$ cat config.mk
export PLATFORM = ihp-sg13g2
export DESIGN_NAME = edge_emitter
export DESIGN_NICKNAME = d
export VERILOG_FILES = /design/src/rtl/edge_emitter_pkg.sv /design/src/rtl/edge_emitter_pend.sv /design/src/rtl/edge_emitter.sv
export SDC_FILE = /design/constraint.sdc
export NUM_CORES = 1
export LEC_CHECK = 0
export BUFFER_PORTS_ARGS = -buffer_cell sg13g2_buf_1
export CAP_MARGIN = 30
export CORE_AREA = 20 20 83 86
export DETAILED_ROUTE_END_ITERATION = 10
export DIE_AREA = 0 0 103 106
export PLACE_DENSITY = 0.57
export SLEW_MARGIN = 20
export SYNTH_ARGS = -nofsm -noshare
export SYNTH_HDL_FRONTEND = slang
export SYNTH_SLANG_ARGS = --single-unit
$ cat constraint.sdc
create_clock -name clk -period 1.2 [get_ports clk]
set_clock_uncertainty 0.05 [all_clocks]
set_input_delay 0.24 -clock clk [delete_from_list [all_inputs] [get_ports clk]]
set_output_delay 0.24 -clock clk [all_outputs]
set_load 0.05 [all_outputs]
$ cat src/rtl/edge_emitter_pkg.sv
// rtl/edge_emitter_pkg.sv - shared types and defaults for the edge emitter
// Holds the FSM state type and the default values of HOLD_CYCLES and PEND_W.
// No ports.
package edge_emitter_pkg;

   typedef enum logic {
      IDLE = 1'b0,
      HOLD = 1'b1
   } state_t;

   localparam int HOLD_CYCLES_DEF = 4;
   localparam int PEND_W_DEF      = 3;

endpackage

$ cat src/rtl/edge_emitter_pend.sv
// rtl/edge_emitter_pend.sv - saturating up/down counter of pending edge requests
// Ports:
//   clk    rising-edge clock
//   reset  asynchronous active-low reset, clears count
//   inc    add one request (ignored when count is saturated)
//   dec    remove one request (an edge was emitted)
//   sat    count is at its maximum, 2^W-1
//   count  current number of pending requests
module edge_emitter_pend #(
   parameter int W = 3
) (
   input  logic         clk,
   input  logic         reset,
   input  logic         inc,
   input  logic         dec,
   output logic         sat,
   output logic [W-1:0] count
);

   localparam logic [W-1:0] ONE = 1;

   assign sat = &count;

   // inc and dec together cancel; an increment at saturation is dropped.
   always_ff @(posedge clk or negedge reset) begin
      if (!reset) begin
         count <= '0;
      end else if (inc && !dec) begin
         if (!sat) begin
            count <= count + ONE;
         end
      end else if (dec && !inc) begin
         count <= count - ONE;
      end
   end

endmodule

$ cat src/rtl/edge_emitter.sv
// rtl/edge_emitter.sv - turns each request pulse into one toggle of sig, spaced HOLD_CYCLES apart
// Optional feature macro: EDGE_EMITTER_OVF_EN adds the overflow output.
// Ports:
//   clk       rising-edge clock
//   reset     asynchronous active-low reset
//   req       one request per high cycle
//   sig       generated line, toggles once per accepted request
//   busy      high while holding off or requests are pending
//   pending   accepted requests not yet emitted
//   overflow  one-cycle pulse after a dropped request (EDGE_EMITTER_OVF_EN only)
module edge_emitter
   import edge_emitter_pkg::*;
#(
   parameter int HOLD_CYCLES = HOLD_CYCLES_DEF,
   parameter int PEND_W      = PEND_W_DEF
) (
   input  logic              clk,
   input  logic              reset,
   input  logic              req,
   output logic              sig,
   output logic              busy,
   output logic [PEND_W-1:0] pending
`ifdef EDGE_EMITTER_OVF_EN
   ,
   output logic              overflow
`endif
);

   localparam logic [7:0] RELOAD = 8'(HOLD_CYCLES - 1);

   state_t     state;
   state_t     state_nxt;
   logic [7:0] hold_cnt;
   logic [7:0] hold_nxt;
   logic       emit;
   logic       demand;
   logic       sat;
   logic       drop;
   logic       inc;

   // Demand counts the request arriving this cycle, so a fresh req can be
   // emitted on the same edge even with nothing queued.
   assign demand = req | (|pending);

   // A request is lost only when the queue is full and nothing leaves it.
   assign drop = req & sat & ~emit;
   assign inc  = req & ~drop;

   edge_emitter_pend #(
      .W (PEND_W)
   ) u_pend (
      .clk   (clk),
      .reset (reset),
      .inc   (inc),
      .dec   (emit),
      .sat   (sat),
      .count (pending)
   );

   always_comb begin
      state_nxt = state;
      hold_nxt  = hold_cnt;
      emit      = 1'b0;
      case (state)
         IDLE: begin
            if (demand) begin
               emit      = 1'b1;
               hold_nxt  = RELOAD;
               state_nxt = HOLD;
            end
         end
         HOLD: begin
            if (hold_cnt != 8'd0) begin
               hold_nxt = hold_cnt - 8'd1;
            end else if (demand) begin
               emit     = 1'b1;
               hold_nxt = RELOAD;
            end else begin
               state_nxt = IDLE;
            end
         end
         default: begin
            state_nxt = IDLE;
         end
      endcase
   end

   // pending can only be nonzero after a request, and any request moves the
   // FSM into HOLD, so next-state HOLD alone covers both terms of busy.
   always_ff @(posedge clk or negedge reset) begin
      if (!reset) begin
         state    <= IDLE;
         hold_cnt <= 8'd0;
         sig      <= 1'b0;
         busy     <= 1'b0;
      end else begin
         state    <= state_nxt;
         hold_cnt <= hold_nxt;
         sig      <= sig ^ emit;
         busy     <= (state_nxt == HOLD);
      end
   end

`ifdef EDGE_EMITTER_OVF_EN
   always_ff @(posedge clk or negedge reset) begin
      if (!reset) begin
         overflow <= 1'b0;
      end else begin
         overflow <= drop;
      end
   end
`endif

endmodule

$ cat ihp-sg13g2_excerpts/config.mk
# From ihp-sg13g2/config.mk (excerpt)
# A value set with ?= is a default, which the design's own settings replace.
export DONT_USE_CELLS += \
sg13g2_lgcp_1 \
sg13g2_sighold \
sg13g2_slgcp_1 \
sg13g2_dfrbp_2
export CORE_MARGIN ?= 17.5
export PLACE_DENSITY ?= 0.65
export MIN_ROUTING_LAYER    ?= Metal2
export MAX_ROUTING_LAYER    ?= Metal5
$ cat ihp-sg13g2_excerpts/tech.lef
# From ihp-sg13g2/lef/sg13g2_tech.lef (excerpt)
LAYER Metal2
  TYPE ROUTING ;
  DIRECTION VERTICAL ;
  PITCH 0.48 ;
  WIDTH 0.20 ;
END Metal2
LAYER Metal3
  TYPE ROUTING ;
  DIRECTION HORIZONTAL ;
  PITCH 0.42 ;
  WIDTH 0.20 ;
END Metal3
LAYER Metal4
  TYPE ROUTING ;
  DIRECTION VERTICAL ;
  PITCH 0.48 ;
  WIDTH 0.20 ;
END Metal4
LAYER Metal5
  TYPE ROUTING ;
  DIRECTION HORIZONTAL ;
  PITCH 0.42 ;
  WIDTH 0.20 ;
END Metal5
# From ihp-sg13g2/lef/sg13g2_stdcell.lef (excerpt)
SITE CoreSite
  CLASS CORE ;
  SIZE 0.48 BY 3.78 ;
END CoreSite
$ cat ihp-sg13g2_excerpts/setRC.tcl
# From ihp-sg13g2/setRC.tcl (excerpt)
# kohm/um and pF/um, for estimates until the routed wires are extracted.
set_layer_rc -layer Metal2 -resistance 2.53519E-03 -capacitance 1.69121E-04
set_layer_rc -layer Metal3 -resistance 1.54329E-03 -capacitance 1.82832E-04
set_layer_rc -layer Metal4 -resistance 6.31424E-04 -capacitance 1.66454E-04
set_layer_rc -layer Metal5 -resistance 6.84051E-04 -capacitance 8.57431E-05
set_wire_rc -signal -resistance 2.07259E-03 -capacitance 1.73072E-04
set_wire_rc -clock -resistance 2.48603E-03 -capacitance 1.44812E-04
$ cat ihp-sg13g2_excerpts/cells.lib
/* Excerpt of the cell library that the flow read, with its values unchanged. Cells: for some kinds
   of gate, the type with the most total area after synthesis (run 1). Some cells of the worst setup
   path after synthesis (run 1) are included. Some of that path's arcs have their delay table, with
   only the index points near the path's slews and loads. Where several tables fit an arc's edges,
   the slowest sets its delay; tables that set no delay on this path are left out. Further tables
   are examples, with their first few index points only. Everything else is left out. */
/* ihp-sg13g2/lib/sg13g2_stdcell_typ_1p20V_25C.lib */
library (sg13g2_stdcell_typ_1p20V_25C) {
  delay_model : table_lookup;
  capacitive_load_unit (1,pf);
  leakage_power_unit : "1pW";
  time_unit : "1ns";
  voltage_unit : "1V";
  nom_temperature : 25;
  nom_voltage : 1.2;
  operating_conditions (sg13g2_stdcell_typ_1p20V_25C) {
    process : 1;
    temperature : 25;
    voltage : 1.2;
  }
  power_lut_template (POWER_7x7ds1) {
    variable_1 : input_transition_time;
    variable_2 : total_output_net_capacitance;
  }
  lu_table_template (TIMING_DELAY_7x7ds1) {
    variable_1 : input_net_transition;
    variable_2 : total_output_net_capacitance;
  }
  power_lut_template (passive_POWER_7x1ds1) {
    variable_1 : input_transition_time;
  }
  cell (sg13g2_a21o_1) {
    area : 12.7008;
    cell_leakage_power : 158.296;
    pin (X) {
      direction : "output";
      function : "((A1*A2)+B1)";
      timing () {
        related_pin : "B1";
        timing_sense : positive_unate;
        timing_type : combinational;
        when : "(A1 * !A2)";
        cell_fall (TIMING_DELAY_7x7ds1) {
          index_1 ("0.0186, 0.0966");
          index_2 ("0.001, 0.0234");
          values ( \
            "0.0901402, 0.154753", \
            "0.12255, 0.187535" \
          );
        }
      }
    }
    pin (A1) {
      direction : "input";
      capacitance : 0.00271758;
      rise_capacitance : 0.00270998;
      fall_capacitance : 0.00272519;
    }
    pin (A2) {
      direction : "input";
      capacitance : 0.00280734;
      rise_capacitance : 0.00285139;
      fall_capacitance : 0.00276328;
    }
    pin (B1) {
      direction : "input";
      capacitance : 0.00263163;
      rise_capacitance : 0.00269596;
      fall_capacitance : 0.00256731;
    }
  }
  cell (sg13g2_a221oi_1) {
    area : 14.5152;
    pin (Y) {
      direction : "output";
      function : "!((A1*A2)+(B1*B2)+C1)";
      timing () {
        related_pin : "A2";
        timing_sense : negative_unate;
        timing_type : combinational;
        when : "(A1 * B1 * !B2 * !C1)";
        cell_rise (TIMING_DELAY_7x7ds1) {
          index_1 ("0.0186, 0.0966");
          index_2 ("0.001, 0.0234");
          values ( \
            "0.118621, 0.318279", \
            "0.148888, 0.349803" \
          );
        }
      }
    }
    pin (A1) {
      direction : "input";
      capacitance : 0.00296655;
      rise_capacitance : 0.00294125;
      fall_capacitance : 0.00299185;
    }
    pin (A2) {
      direction : "input";
      capacitance : 0.00300247;
      rise_capacitance : 0.00305076;
      fall_capacitance : 0.00295419;
    }
    pin (B1) {
      direction : "input";
      capacitance : 0.00292453;
      rise_capacitance : 0.00291621;
      fall_capacitance : 0.00293285;
    }
    pin (B2) {
      direction : "input";
      capacitance : 0.00302059;
      rise_capacitance : 0.00308525;
      fall_capacitance : 0.00295594;
    }
    pin (C1) {
      direction : "input";
      capacitance : 0.0028559;
      rise_capacitance : 0.00293337;
      fall_capacitance : 0.00277843;
    }
  }
  cell (sg13g2_buf_8) {
    area : 23.5872;
    cell_leakage_power : 692.69;
    pin (X) {
      direction : "output";
      function : "A";
      timing () {
        related_pin : "A";
        timing_sense : positive_unate;
        timing_type : combinational;
        cell_rise (TIMING_DELAY_7x7ds1) {
          index_1 ("0.0966, 0.174, 0.3294");
          index_2 ("0.001, 0.1872");
          values ( \
            "0.0936785, 0.167695", \
            "0.118276, 0.194256", \
            "0.153844, 0.234287" \
          );
        }
        cell_fall (TIMING_DELAY_7x7ds1) {
          index_1 ("0.0186, 0.0966");
          index_2 ("0.001, 0.1872");
          values ( \
            "0.0630408, 0.128584", \
            "0.100198, 0.166951" \
          );
        }
      }
    }
    pin (A) {
      direction : "input";
      capacitance : 0.00856578;
      rise_capacitance : 0.00870885;
      fall_capacitance : 0.00842272;
    }
  }
  cell (sg13g2_dfrbpq_1) {
    area : 48.9888;
    cell_leakage_power : 510.516;
    pin (Q) {
      direction : "output";
      function : "IQ";
      timing () {
        related_pin : "CLK";
        timing_sense : non_unate;
        timing_type : rising_edge;
        cell_rise (TIMING_DELAY_7x7ds1) {
          index_1 ("0.0186, 0.0966");
          index_2 ("0.0234, 0.039, 0.0648, 0.108");
          values ( \
            "0.221556, 0.264872, 0.336742, 0.456284", \
            "0.259702, 0.303134, 0.374646, 0.494267" \
          );
        }
      }
    }
    pin (CLK) {
      direction : "input";
      capacitance : 0.00276968;
      rise_capacitance : 0.00296935;
      fall_capacitance : 0.00253673;
      internal_power () {
        rise_power (passive_POWER_7x1ds1) {
          index_1 ("0.0186, 0.0966, 0.174");
          values ( \
            "0.0110468, 0.0106605, 0.0106869" \
          );
        }
      }
    }
    pin (D) {
      direction : "input";
      capacitance : 0.00141962;
      rise_capacitance : 0.00140953;
      fall_capacitance : 0.00142972;
    }
    pin (RESET_B) {
      direction : "input";
      capacitance : 0.00508666;
      rise_capacitance : 0.00509659;
      fall_capacitance : 0.00507838;
    }
    ff (IQ,IQN) {
      clear : "RESET_B'";
      clocked_on : "CLK";
      next_state : "D";
    }
  }
  cell (sg13g2_inv_1) {
    area : 5.4432;
    pin (Y) {
      direction : "output";
      function : "!(A)";
      timing () {
        related_pin : "A";
        timing_sense : negative_unate;
        timing_type : combinational;
        cell_fall (TIMING_DELAY_7x7ds1) {
          index_1 ("0.0186, 0.0966, 0.174");
          index_2 ("0.001, 0.0234");
          values ( \
            "0.0198838, 0.0721482", \
            "0.0396842, 0.11785", \
            "0.0504068, 0.151895" \
          );
        }
      }
    }
    pin (A) {
      direction : "input";
      capacitance : 0.00286745;
      rise_capacitance : 0.0029192;
      fall_capacitance : 0.00281571;
    }
  }
  cell (sg13g2_nand3b_1) {
    area : 12.7008;
    pin (Y) {
      direction : "output";
      function : "!(!A_N*B*C)";
      timing () {
        related_pin : "A_N";
        timing_sense : positive_unate;
        timing_type : combinational;
        cell_rise (TIMING_DELAY_7x7ds1) {
          index_1 ("0.0186, 0.0966, 0.174");
          index_2 ("0.001, 0.0234");
          values ( \
            "0.0549079, 0.1195", \
            "0.088347, 0.153572", \
            "0.109583, 0.17525" \
          );
        }
      }
    }
    pin (A_N) {
      direction : "input";
      capacitance : 0.00222256;
      rise_capacitance : 0.00225252;
      fall_capacitance : 0.00219259;
    }
    pin (B) {
      direction : "input";
      capacitance : 0.00297309;
      rise_capacitance : 0.00307879;
      fall_capacitance : 0.00286738;
    }
    pin (C) {
      direction : "input";
      capacitance : 0.00298984;
      rise_capacitance : 0.00311115;
      fall_capacitance : 0.00286853;
    }
  }
  cell (sg13g2_nor4_2) {
    area : 21.7728;
    cell_leakage_power : 199.535;
    pin (Y) {
      direction : "output";
      function : "!(A+B+C+D)";
    }
    pin (A) {
      direction : "input";
      capacitance : 0.00575888;
      rise_capacitance : 0.00569235;
      fall_capacitance : 0.0058254;
    }
    pin (B) {
      direction : "input";
      capacitance : 0.00571716;
      rise_capacitance : 0.00569981;
      fall_capacitance : 0.0057345;
    }
    pin (C) {
      direction : "input";
      capacitance : 0.00567206;
      rise_capacitance : 0.00570015;
      fall_capacitance : 0.00564397;
    }
    pin (D) {
      direction : "input";
      capacitance : 0.00553397;
      rise_capacitance : 0.00571868;
      fall_capacitance : 0.00534926;
    }
  }
  cell (sg13g2_o21ai_1) {
    area : 9.072;
    cell_leakage_power : 126.64;
    pin (Y) {
      direction : "output";
      function : "!((A1+A2)*B1)";
      internal_power () {
        related_pin : "B1";
        rise_power (POWER_7x7ds1) {
          index_1 ("0.0186, 0.0966, 0.174");
          index_2 ("0.001, 0.0234");
          values ( \
            "0.00172614, 0.00224959", \
            "0.00156982, 0.00200902", \
            "0.00172095, 0.00186158" \
          );
        }
      }
    }
    pin (A1) {
      direction : "input";
      capacitance : 0.00337155;
      rise_capacitance : 0.00346418;
      fall_capacitance : 0.00327892;
    }
    pin (A2) {
      direction : "input";
      capacitance : 0.0033406;
      rise_capacitance : 0.00352754;
      fall_capacitance : 0.00315366;
    }
    pin (B1) {
      direction : "input";
      capacitance : 0.00320963;
      rise_capacitance : 0.00329962;
      fall_capacitance : 0.00311964;
    }
  }
}
## Cells and area after synthesis (run 1), for the excerpt's cell types

Instances and area:

| library cell | count | total area (µm²) |
|---|---|---|
| dfrbpq_1 | 13 | 636.9 |
| o21ai_1 | 10 | 90.7 |
| buf_8 | 3 | 70.8 |
| nor4_2 | 3 | 65.3 |
| a21o_1 | 5 | 63.5 |
| a221oi_1 | 2 | 29.0 |
| inv_1 | 4 | 21.8 |
| nand3b_1 | 1 | 12.7 |
| types not in the excerpt (21) | 41 | 437.2 |
| total | 82 | 1427.9 |

## Worst setup path after synthesis (run 1), arc by arc

OpenSTA, ideal clock, no wires.

- Path kind: register to register
- Clock arrival at the launching flip-flop: 0.0000 ns

Arc by arc:

| library cell | pins | edge in and out | input transition (ns) | fanout | load capacitance (pF) | cell delay (ns) | output arrival (ns) |
|---|---|---|---|---|---|---|---|
| dfrbpq_1 | CLK -> Q | rise -> rise | 0.0000 | 2 | 0.0587 | 0.3107 | 0.3107 |
| buf_8 | A -> X | rise -> rise | 0.2446 | 9 | 0.0259 | 0.1449 | 0.4556 |
| inv_1 | A -> Y | rise -> fall | 0.0368 | 6 | 0.0214 | 0.0777 | 0.5333 |
| a21o_1 | B1 -> X | fall -> fall | 0.0727 | 1 | 0.0084 | 0.1341 | 0.6674 |
| buf_8 | A -> X | fall -> fall | 0.0437 | 7 | 0.0243 | 0.0833 | 0.7506 |
| a221oi_1 | A2 -> Y | fall -> rise | 0.0255 | 1 | 0.0022 | 0.1325 | 0.8831 |
| nand3b_1 | A_N -> Y | rise -> rise | 0.0997 | 1 | 0.0014 | 0.0904 | 0.9735 |

- Arrival time: 0.9735 ns
- Data required time: 1.0281 ns
- Setup slack: 0.0546 ns

==> run_results.csv, run 1 <==
group,metric,value,unit
placed_design,gp_congestion,0.453,
power,power_leakage,146,nW
yosys,synth_ff_type,"dfrbpq_1",
sta,hold_viol,0,
sta,fmax,903,MHz
outcome,outcome,"finished clean",
critical_path,critPathBufInv,0,
yosys,yosysMostFrequentCell,"dfrbpq_1",
routing,wl_per_cell,22.9,um
sta,finalCritPeriodShare,0.923,
worst_hold_path,min_path_type,"reg2reg",
sta,drv_fanout,0,
sta,finalSetupViolCount,0,
critical_path,reg2reg_from,"hold_cnt[1]",
yosys,ys_ff_latch,13,
yosys,synth-warning-count,1,
global_routing,track_usage,0.0308,
yosys,synth_nets,85,
yosys,syn_area,1430,sq um
global_routing,grt_busiest_layer,"Metal2",
placed_design,dp.cells,91,
critical_path,crit_end,"hold_cnt[6]",
placed_design,post-place-ws,0.0920,ns
sta,rsz0062_at_grt,"no",
clock_network,worstSkewPairLatency,0.17,ns
clock_network,cts_buffer_depth,2,
sta,slew_headroom,0.913,
critical_path,crit_type,"reg2reg",
critical_path,crit_cells,4,
critical_path,ff2ff_path_depth,4,
critical_path,cp.required,1.21,ns
clock_network,root_buffer,"buf_2",
yosys,syn-instance-count,82,
cells_and_area,drive_gt1_frac,0.147,
global_routing,grt_max_degree,9,
yosys,yosys-top-cells-count,"dfrbpq_1, o21ai_1, a21o_1",
floorplan,initial_utilization,0.378,
critical_path,crit_fanout,7,
routing,antenna_left,0,
sta,tns,0,ns
routing,post_drt_via_cell_ratio,6.33,
clock_network,clkSinkCount,13,
global_routing,overflow,0,
floorplan,die_y,106,um
critical_path,cp_top_family,"simple AND/OR/NAND/NOR gates",
critical_path,timing.rr.end,"hold_cnt[6]",
clock_network,clk_pin_slew,0.08,ns
critical_path,cp_slowest_stage_delay,0.29,ns
critical_path,end_kind,"register",
global_routing,grt_use_metal3,0.0481,
critical_path,slowest_stage,"or4_1",
routing,num_vias,601,
yosys,syn_avg_cell_area,17.4,sq um
global_routing,grtUsagemetal4,0,
floorplan,fp.dieArea,10900,sq um
global_routing,antenna_found_initial,0,
placed_design,hpwl,1650,um
critical_path,startpoint_type,"register",
critical_path,cp.arrival,1.12,ns
placed_design,portBuffers,7,
routing,wl,2180,um
critical_path,crit_top_cell,"mux2_1",
sta,maxSlewViolCount,0,
yosys,yosysUniqueCellTypes,29,
global_routing,grtUsagemetal2,0.0800,
run,cap_violations,0,
yosys,yosys-top-cells-area,"dfrbpq_1, o21ai_1, buf_8",
yosys,netlist.area_leader.share,0.446,
global_routing,grt_pass1_wl,3690,um
floorplan,coreArea,3770,sq um
yosys,synth-seq-area-share,0.446,
floorplan,num_tap_cells,0,
floorplan,core.rowCount,16,
routing,drc,0,
routing,dr.pass1.iters,4,
cells_and_area,syn_to_final_growth,4.83,%
floorplan,pin_count,8,
sta,worst_pin_slew,0.217,ns
clock_network,tritoncts,"built",
critical_path,crit_chain,"or4_1 > nor3_2 > mux2_1 > mux2_1",
clock_network,numCtsBuffers,3,
cells_and_area,final_util,0.397,
yosys,yosys.area.top_type,"dfrbpq_1",
cells_and_area,fin_cells,95,
clock_network,post-cts-setup-buffers,0,
power,power_density,1110,nW/um^2
sta,worst_slack,0.0928,ns
sta,fin_crit,1.11,ns
critical_path,ff2ff_setup_slack,0.09,ns
global_routing,grt_pass1_vias,612,
critical_path,critPathLaunch,"hold_cnt[1]",
power,max-vdd-ir-drop,5.82,mV
floorplan,die_w,103,um
clock_network,htree_levels,1,
routing,drt_iter0_markers,47,
cells_and_area,n_antenna_cell,0,
cells_and_area,fill_cells,245,
cells_and_area,layout.nets,99,
-- power by group --
| group | total (mW) | switching (mW) | internal [mW] |
|---|---|---|---|
| logic | 0.578 | 0.330 | 0.248 |
| registers | 0.944 | 0.139 | 0.805 |
| clock network | 0.138 | 0.0847 | 0.0528 |
-- final cells by class --
type	instances	area, sq um	share of cell area
repair buffers	13	112	0.0752
inverters	4	21.8	0.0145
clock buffers	3	27.2	0.0182
clock inverters	1	5.44	0.00364
flip-flops and latches	13	637	0.425
multi-input cells	61	693	0.463
-- kinds of logic (layout without fill, tap and decap cells) --
family / count (synthesis) / count (layout) / share of synthesized area
compound gates: 21 / 21 / 0.163
xor+xnor: 2 / 2 / 0.0203
buf+inv: 8 / 21 / 0.0699
flops: 13 / 13 / 0.446
mux: 3 / 3 / 0.0381
simple gates: 35 / 35 / 0.263
-- repair_timing --
item / in CTS / in global routing
gates resized for setup: 0 / 2
hold buffers: 0 / 0
endpoints found under the setup margin: 0 / 2
-- state kept, by name, indices dropped and copies added, names as in the netlist --
signal and count:
sig 1, u_pend.count 3, state 1, hold_cnt 8
-- per-layer routing --
layer | routed length (um) | vias to the layer above
Metal1 | - | 328
Metal3 | 983 | 7
Metal5 | 0 | -
Metal4 | 36 | 0
Metal2 | 1160 | 266
-- stage by stage --
stage                     hold slack, ns  cell area [sq um]  power, mW
after CTS                          0.241               1490       1.67
after floorplan                    0.235               1430       1.41
after global routing               0.264               1500       1.76
after detailed placement           0.218               1460       1.53
after global placement             0.214               1460       1.53
final                              0.234               1500       1.66
-- how the worst min path moves through the flow --
stage	from	endpoint	slack [ns]	cells after the start
after detailed placement	sig	sig	0.22	1
after CTS	sig	sig	0.24	1
after global routing	sig	sig	0.26	1
final	sig	sig	0.23	1
after floorplan	hold_cnt[7]	hold_cnt[7]	0.23	1
after global placement	sig	sig	0.21	1
-- cell usage in the layout (no fill, tap or decap) --
| master | count |
|---|---|
| o21ai_1 | 10 |
| mux2_1 | 3 |
| and4_1 | 1 |
| inv_1 | 5 |
| a21oi_1 | 1 |
| nor2b_1 | 3 |
| buf_2 | 4 |
| nor2_1 | 4 |
| buf_8 | 1 |
| a21o_2 | 1 |
| xnor2_1 | 1 |
| a221oi_1 | 2 |
| nand2b_1 | 3 |
| a22oi_1 | 1 |
| a21o_1 | 4 |
| and2_2 | 1 |
| nor3_2 | 1 |
| dfrbpq_1 | 13 |
| buf_1 | 11 |
| a21oi_2 | 2 |
| or2_1 | 1 |
| nand3_1 | 2 |
| nor4_2 | 3 |
| nand4_1 | 2 |
| or4_1 | 2 |
| nand3b_1 | 1 |
| and2_1 | 4 |
| nand2_1 | 4 |
| nor3_1 | 2 |
| or2_2 | 1 |
| xor2_1 | 1 |
Power figures use the tool's default switching activity.
==> inputs of run 2 (changes only) <==
--- a/config.mk
+++ b/config.mk
@@ -5,12 +5,13 @@
 export SDC_FILE = /design/constraint.sdc
 export NUM_CORES = 1
 export LEC_CHECK = 0
+export ABC_AREA = 1
 export BUFFER_PORTS_ARGS = -buffer_cell sg13g2_buf_1
 export CAP_MARGIN = 30
 export CORE_AREA = 20 20 83 86
 export DETAILED_ROUTE_END_ITERATION = 10
 export DIE_AREA = 0 0 103 106
-export PLACE_DENSITY = 0.57
+export PLACE_DENSITY = 0.52
 export SLEW_MARGIN = 20
 export SYNTH_ARGS = -nofsm -noshare
 export SYNTH_HDL_FRONTEND = slang
==> run 2 against run 1 <==
Effect of this change:
- the flow now finishes with violations (negative setup slack)
- critical path depth is 6 higher
- setup slack got worse by 0.16 ns
- register-to-register slack lost 0.16 ns
- clock-buffer cell count stayed put
- die area stayed put
- via count grew 8.0%
- core utilization up 1.3 points
==> run_results.csv, run 2 <==
group,metric,value,unit
floorplan,pin_count,8,
critical_path,cp.required,1.22,ns
cells_and_area,final_common_cell,"buf_1",
clock_network,cts_buffer_depth,2,
routing,dr.pass1.iters,4,
sta,maxSlewViolCount,0,
clock_network,worstSkewPairLatency,0.18,ns
yosys,yosysMostFrequentCell,"nand2_1",
routing,antenna_left,0,
cells_and_area,n_antenna_cell,0,
critical_path,startpoint_type,"register",
yosys,ys_ff_latch,13,
power,power,1.05,mW
routing,wl_per_cell,20.0,um
cells_and_area,final_util,0.410,
cells_and_area,drive_gt1_frac,0.193,
power,p_seq_frac,0.633,
critical_path,cp.arrival,1.29,ns
global_routing,overflow,0,
clock_network,numCtsBuffers,3,
yosys,synth-seq-area-share,0.517,
sta,fin_crit,1.27,ns
global_routing,grt_pass1_wl,4010,um
power,power_density,677,nW/um^2
yosys,syn_avg_cell_area,14.3,sq um
floorplan,coreArea,3770,sq um
routing,wl,2380,um
cells_and_area,finish.instance_area,1550,sq um
placed_design,dpl_cell_area,1390,sq um
cells_and_area,multi_input_area,539,sq um
yosys,syn_area,1230,sq um
sta,rsz0062_at_grt,"yes",
sta,hold_viol,0,
cells_and_area,largest_reg_flops,8,
worst_hold_path,min_path_type,"reg2reg",
critical_path,cp_top_family,"simple AND/OR/NAND/NOR gates",
outcome,violations,"negative setup slack",
power,switching_power,0.289,mW
sta,worst_pin_slew,0.222,ns
critical_path,slowest_stage,"dfrbpq_1",
floorplan,num_tap_cells,0,
power,p_comb_frac,0.230,
sta,slew_headroom,0.912,
floorplan,die_y,106,um
global_routing,antenna_found_initial,0,
cells_and_area,fill_cells,247,
run,cap_violations,0,
sta,worst_slack,-0.0680,ns
yosys,netlist.area_leader.share,0.517,
sta,hold-worst-slack,0.237,ns
floorplan,core.rowCount,16,
sta,fmax,789,MHz
yosys,synth-warning-count,1,
clock_network,htree_levels,1,
power,max-vdd-ir-drop,5.01,mV
floorplan,fp.dieArea,10900,sq um
placed_design,dp.cells,106,
placed_design,gp_congestion,0.468,
cells_and_area,layout_common_cells,"buf_1, nand2_1, inv_1, nand3_1, dfrbpq_1",
critical_path,crit_fanout,3,
critical_path,cp_slowest_stage_delay,0.20,ns
placed_design,hpwl,1630,um
global_routing,track_usage,0.0344,
yosys,yosys-top-cells-area,"dfrbpq_1, nand2_1, nand3_1",
yosys,synth_nets,89,
critical_path,crit_type,"reg2reg",
clock_network,clkSinkCount,13,
routing,drc,0,
critical_path,crit_top_cell,"o21ai_1",
global_routing,grt_max_degree,9,
routing,post_drt_via_cell_ratio,5.45,
cells_and_area,final-seq-area,644,sq um
floorplan,die_w,103,um
sta,tns,-0.479,ns
clock_network,clk_pin_slew,0.08,ns
global_routing,grt_pass1_vias,666,
sta,finalSetupViolCount,10,
yosys,yosysUniqueCellTypes,17,
cells_and_area,layout.nets,123,
cells_and_area,syn_to_final_growth,25.6,%
placed_design,post-place-ws,-0.0324,ns
sta,finalCritPeriodShare,1.06,
yosys,synth_ff_type,"dfrbpq_1",
yosys,syn-instance-count,86,
power,p_clk_frac,0.138,
placed_design,portBuffers,7,
cells_and_area,reg_top3,"hold_cnt (8), u_pend.count (3)",
floorplan,initial_utilization,0.326,
routing,drt_iter0_markers,51,
critical_path,crit_chain,"nor2_2 > nand3_1 > buf_4 > nor2_2 > nand3_1 > o21ai_1 > buf_2 > o21ai_1 > nand2_1 > o21ai_1",
power,intPower,0.758,mW
clock_network,tritoncts,"built",
yosys,yosys-top-cells-count,"nand2_1, dfrbpq_1, inv_1",
outcome,outcome,"complete, but fails checks",
critical_path,end_kind,"register",
routing,num_vias,649,
clock_network,root_buffer,"buf_2",
cells_and_area,fin_cells,119,
power,switching_share,0.276,
yosys,yosys.area.top_type,"dfrbpq_1",
power,power_leakage,145,nW
cells_and_area,regMostFlops,"hold_cnt",
sta,drv_fanout,0,
critical_path,critPathBufInv,2,
clock_network,holdBufCountCts,0,
-- run 2: cell types whose count changed after synthesis, moves of 3 or more --
cell,delta
a21o_1,-5
a21oi_1,+5
and2_1,-4
buf_8,-3
inv_1,+9
mux2_1,-3
nand2_1,+13
nand3_1,+7
nor4_2,-3
-- run 2: power groups by stage --
stage | Combinational [mW] | Sequential (mW) | Clock (mW)
5_1_grt | 0.263 | 0.667 | 0.173
3_5_place_dp | 0.234 | 0.677 | 0
2_1_floorplan | 0.0953 | 0.752 | 0
4_1_cts | 0.244 | 0.663 | 0.158
3_3_place_gp | 0.230 | 0.675 | 0
6_report | 0.240 | 0.663 | 0.144
-- run 2: layout make-up --
type / instances / share of cell area
inverters: 14 / 0.0504
clock buffers: 3 / 0.0176
repair buffers: 30 / 0.164
clock inverters: 1 / 0.00352
multi-input cells: 58 / 0.348
flip-flops and latches: 13 / 0.416
-- run 2: layer usage --
| metal | routed length, um | GRT usage | vias up |
|---|---|---|---|
| Metal5 | 0 | 0 | - |
| Metal4 | 80 | 0 | 0 |
| Metal3 | 870 | 0.0441 | 16 |
| Metal2 | 1430 | 0.103 | 279 |
| Metal1 | - | - | 354 |
-- run 2: logic make-up after synthesis --
group | Yosys count | synth area share
XOR/XNOR | 2 | 0.0236
AO/OA/AOI/OAI | 14 | 0.103
flip-flops | 13 | 0.517
buffers and inverters | 15 | 0.0707
AND/OR/NAND/NOR | 42 | 0.286
-- run 2: final timing paths --
check                      slack (ns)          end  cells past startpoint        start
setup / recovery                -0.07  hold_cnt[3]                     10  hold_cnt[1]
hold / removal                   0.24          sig                      1          sig
setup reg to reg                -0.07  hold_cnt[3]                     10  hold_cnt[1]
hold reg to reg                  0.24          sig                      1          sig
max in group asynchronous        0.60  hold_cnt[7]                      2        reset
min in group asynchronous        0.32  hold_cnt[1]                      1        reset
-- run 2: what timing repair did --
action                     in CTS  in global routing
pin swaps                       6                  9
gates resized for setup         7                  6
hold endpoints to repair        0                  0
setup endpoints to repair       6                 13
setup buffers                   7                  3
==> inputs of run 3 (changes only) <==
--- a/config.mk
+++ b/config.mk
@@ -9,6 +9,7 @@
 export BUFFER_PORTS_ARGS = -buffer_cell sg13g2_buf_1
 export CAP_MARGIN = 30
 export CORE_AREA = 20 20 83 86
+export CTS_CLUSTER_SIZE = 8
 export DETAILED_ROUTE_END_ITERATION = 10
 export DIE_AREA = 0 0 103 106
 export PLACE_DENSITY = 0.52
@@ -16,3 +17,4 @@
 export SYNTH_ARGS = -nofsm -noshare
 export SYNTH_HDL_FRONTEND = slang
 export SYNTH_SLANG_ARGS = --single-unit
+export TNS_END_PERCENT = 10
==> run 3 against run 2 <==
Effect of this change:
- the run still ends with negative setup slack unresolved
- hold slack improved by 0.00077 ns
- global-route usage is 0.21 points lower
- setup slack improved by 0.037 ns
- first-iteration DRC count is 14% lower
- largest cell class unchanged
- fmax increased by 3.0%
- non-clock buffer count down 3
- critical endpoint unchanged
==> run_results.csv, run 3 (synthesized netlist as in run 2, its figures left out) <==
group,metric,value,unit
global_routing,grt_max_degree,9,
floorplan,coreArea,3770,sq um
cells_and_area,final-seq-area,644,sq um
critical_path,crit_end,"hold_cnt[3]",
cells_and_area,fill_cells,248,
sta,hold_viol,0,
sta,tns,-0.124,ns
sta,slew_headroom,0.912,
cells_and_area,drive_gt1_frac,0.155,
floorplan,die_y,106,um
routing,num_vias,617,
critical_path,cp.required,1.22,ns
placed_design,hpwl,1630,um
power,intPower,0.758,mW
power,p_comb_frac,0.228,
floorplan,die_w,103,um
critical_path,crit_fanout,3,
routing,dr.pass1.iters,2,
clock_network,htree_levels,1,
clock_network,worstSkewPairLatency,0.18,ns
critical_path,critPathLaunch,"hold_cnt[0]",
worst_hold_path,min_path_type,"reg2reg",
cells_and_area,largest_reg_flops,8,
cells_and_area,regMostFlops,"hold_cnt",
critical_path,startpoint_type,"register",
placed_design,gp_congestion,0.468,
outcome,outcome,"complete, but fails checks",
cells_and_area,layout.nets,120,
global_routing,overflow,0,
clock_network,numCtsBuffers,3,
clock_network,root_buffer,"buf_2",
critical_path,ff2ff_setup_slack,-0.03,ns
placed_design,portBuffers,7,
clock_network,cts_buffer_depth,2,
cells_and_area,final_util,0.394,
cells_and_area,syn_to_final_growth,20.6,%
routing,wl,2170,um
run,cap_violations,0,
power,p_clk_frac,0.139,
critical_path,end_kind,"register",
power,max-vdd-ir-drop,5.02,mV
sta,rsz0062_at_grt,"yes",
clock_network,holdBufCountCts,0,
critical_path,ff2ff_path_depth,9,
power,power_density,704,nW/um^2
cells_and_area,multi_input_area,523,sq um
clock_network,clkSinkCount,13,
sta,fin_crit,1.23,ns
sta,finalCritPeriodShare,1.03,
sta,worst_pin_slew,0.222,ns
global_routing,antenna_found_initial,0,
routing,drt_iter0_markers,44,
cells_and_area,n_antenna_cell,0,
cells_and_area,final_common_cell,"buf_1",
sta,drv_fanout,0,
floorplan,pin_count,8,
floorplan,fp.dieArea,10900,sq um
floorplan,initial_utilization,0.326,
cells_and_area,reg_top3,"hold_cnt (8), u_pend.count (3)",
worst_hold_path,hold_depth,1,
sta,finalSetupViolCount,9,
power,power_leakage,148,nW
outcome,violations,"negative setup slack",
critical_path,crit_type,"reg2reg",
power,power,1.05,mW
global_routing,track_usage,0.0323,
routing,drc,0,
floorplan,num_tap_cells,0,
cells_and_area,layout_common_cells,"buf_1, nand2_1, inv_1, nand3_1, dfrbpq_1",
sta,maxSlewViolCount,0,
floorplan,core.rowCount,16,
routing,antenna_left,0,
routing,post_drt_via_cell_ratio,5.32,
power,switching_power,0.288,mW
critical_path,timing.rr.end,"hold_cnt[3]",
placed_design,post-place-ws,-0.0324,ns
global_routing,grt_pass1_wl,3790,um
critical_path,cp.arrival,1.25,ns
global_routing,grt_pass1_vias,660,
sta,worst_slack,-0.0306,ns
power,switching_share,0.275,
power,p_seq_frac,0.633,
clock_network,clk_pin_slew,0.08,ns
sta,fmax,813,MHz
routing,wl_per_cell,18.7,um
critical_path,reg2reg_from,"hold_cnt[0]",
clock_network,tritoncts,"built",
## run 3: cell types whose count changed in the layout (fill, tap and decap cells not counted)
cell / before / now
buf_1: 24 / 23
a21oi_1: 3 / 6
a21oi_2: 3 / 0
buf_4: 2 / 1
buf_8: 1 / 0
## run 3: area by class of cell
cell class / count / share of cell area
Multi-Input combinational cell: 58 / 0.352
Clock inverter: 1 / 0.00366
Clock buffer: 3 / 0.0183
Sequential cell: 13 / 0.433
Timing Repair Buffer: 27 / 0.140
Inverter: 14 / 0.0525
## run 3: worst min path at each step
| stage | from | end | slack, ns |
|---|---|---|---|
| after floorplan | hold_cnt[3] | hold_cnt[3] | 0.22 |
| final | sig | sig | 0.24 |
| after global placement | sig | sig | 0.22 |
| after CTS | sig | sig | 0.24 |
| after global routing | sig | sig | 0.26 |
| after detailed placement | sig | sig | 0.23 |
## run 3: per-layer routing
metal,global-route usage,vias up,wire length [um]
Metal2,0.0924,261,1280
Metal3,0.0441,8,859
Metal1,-,348,-
Metal5,0,-,0
Metal4,0,0,34
## run 3: through the flow
| stage | instance area, sq um | std cells | hold slack, ns |
|---|---|---|---|
| floorplan | 1240 | 86 | 0.221 |
| global placement | 1390 | 106 | 0.224 |
| detailed placement | 1390 | 106 | 0.226 |
| CTS | 1480 | 116 | 0.243 |
| global route | 1490 | 116 | 0.262 |
| finish | 1490 | 116 | 0.238 |
## run 3: power groups by stage
stage / logic, mW / clock network [mW] / registers [mW]
3_5_place_dp: 0.234 / 0 / 0.677
2_1_floorplan: 0.0953 / 0 / 0.752
3_3_place_gp: 0.230 / 0 / 0.675
6_report: 0.239 / 0.145 / 0.663
5_1_grt: 0.264 / 0.173 / 0.667
4_1_cts: 0.244 / 0.158 / 0.663
## run 3: worst max-delay path: stages (launching register included)
cell and delay, ns:
dfrbpq_2 0.21, nor2_2 0.06, nand3_1 0.15, nor2_2 0.10, nand3_1 0.12, o21ai_1 0.16, buf_2 0.13, o21ai_1 0.06
nand2_1 0.04, o21ai_1 0.05
## run 3: repair_timing
action                     4_1_cts  5_1_grt
setup buffers                    6        0
setup endpoints to repair        6       11
hold endpoints to repair         0        0
gates resized for setup          6        1
pin swaps                        6        4
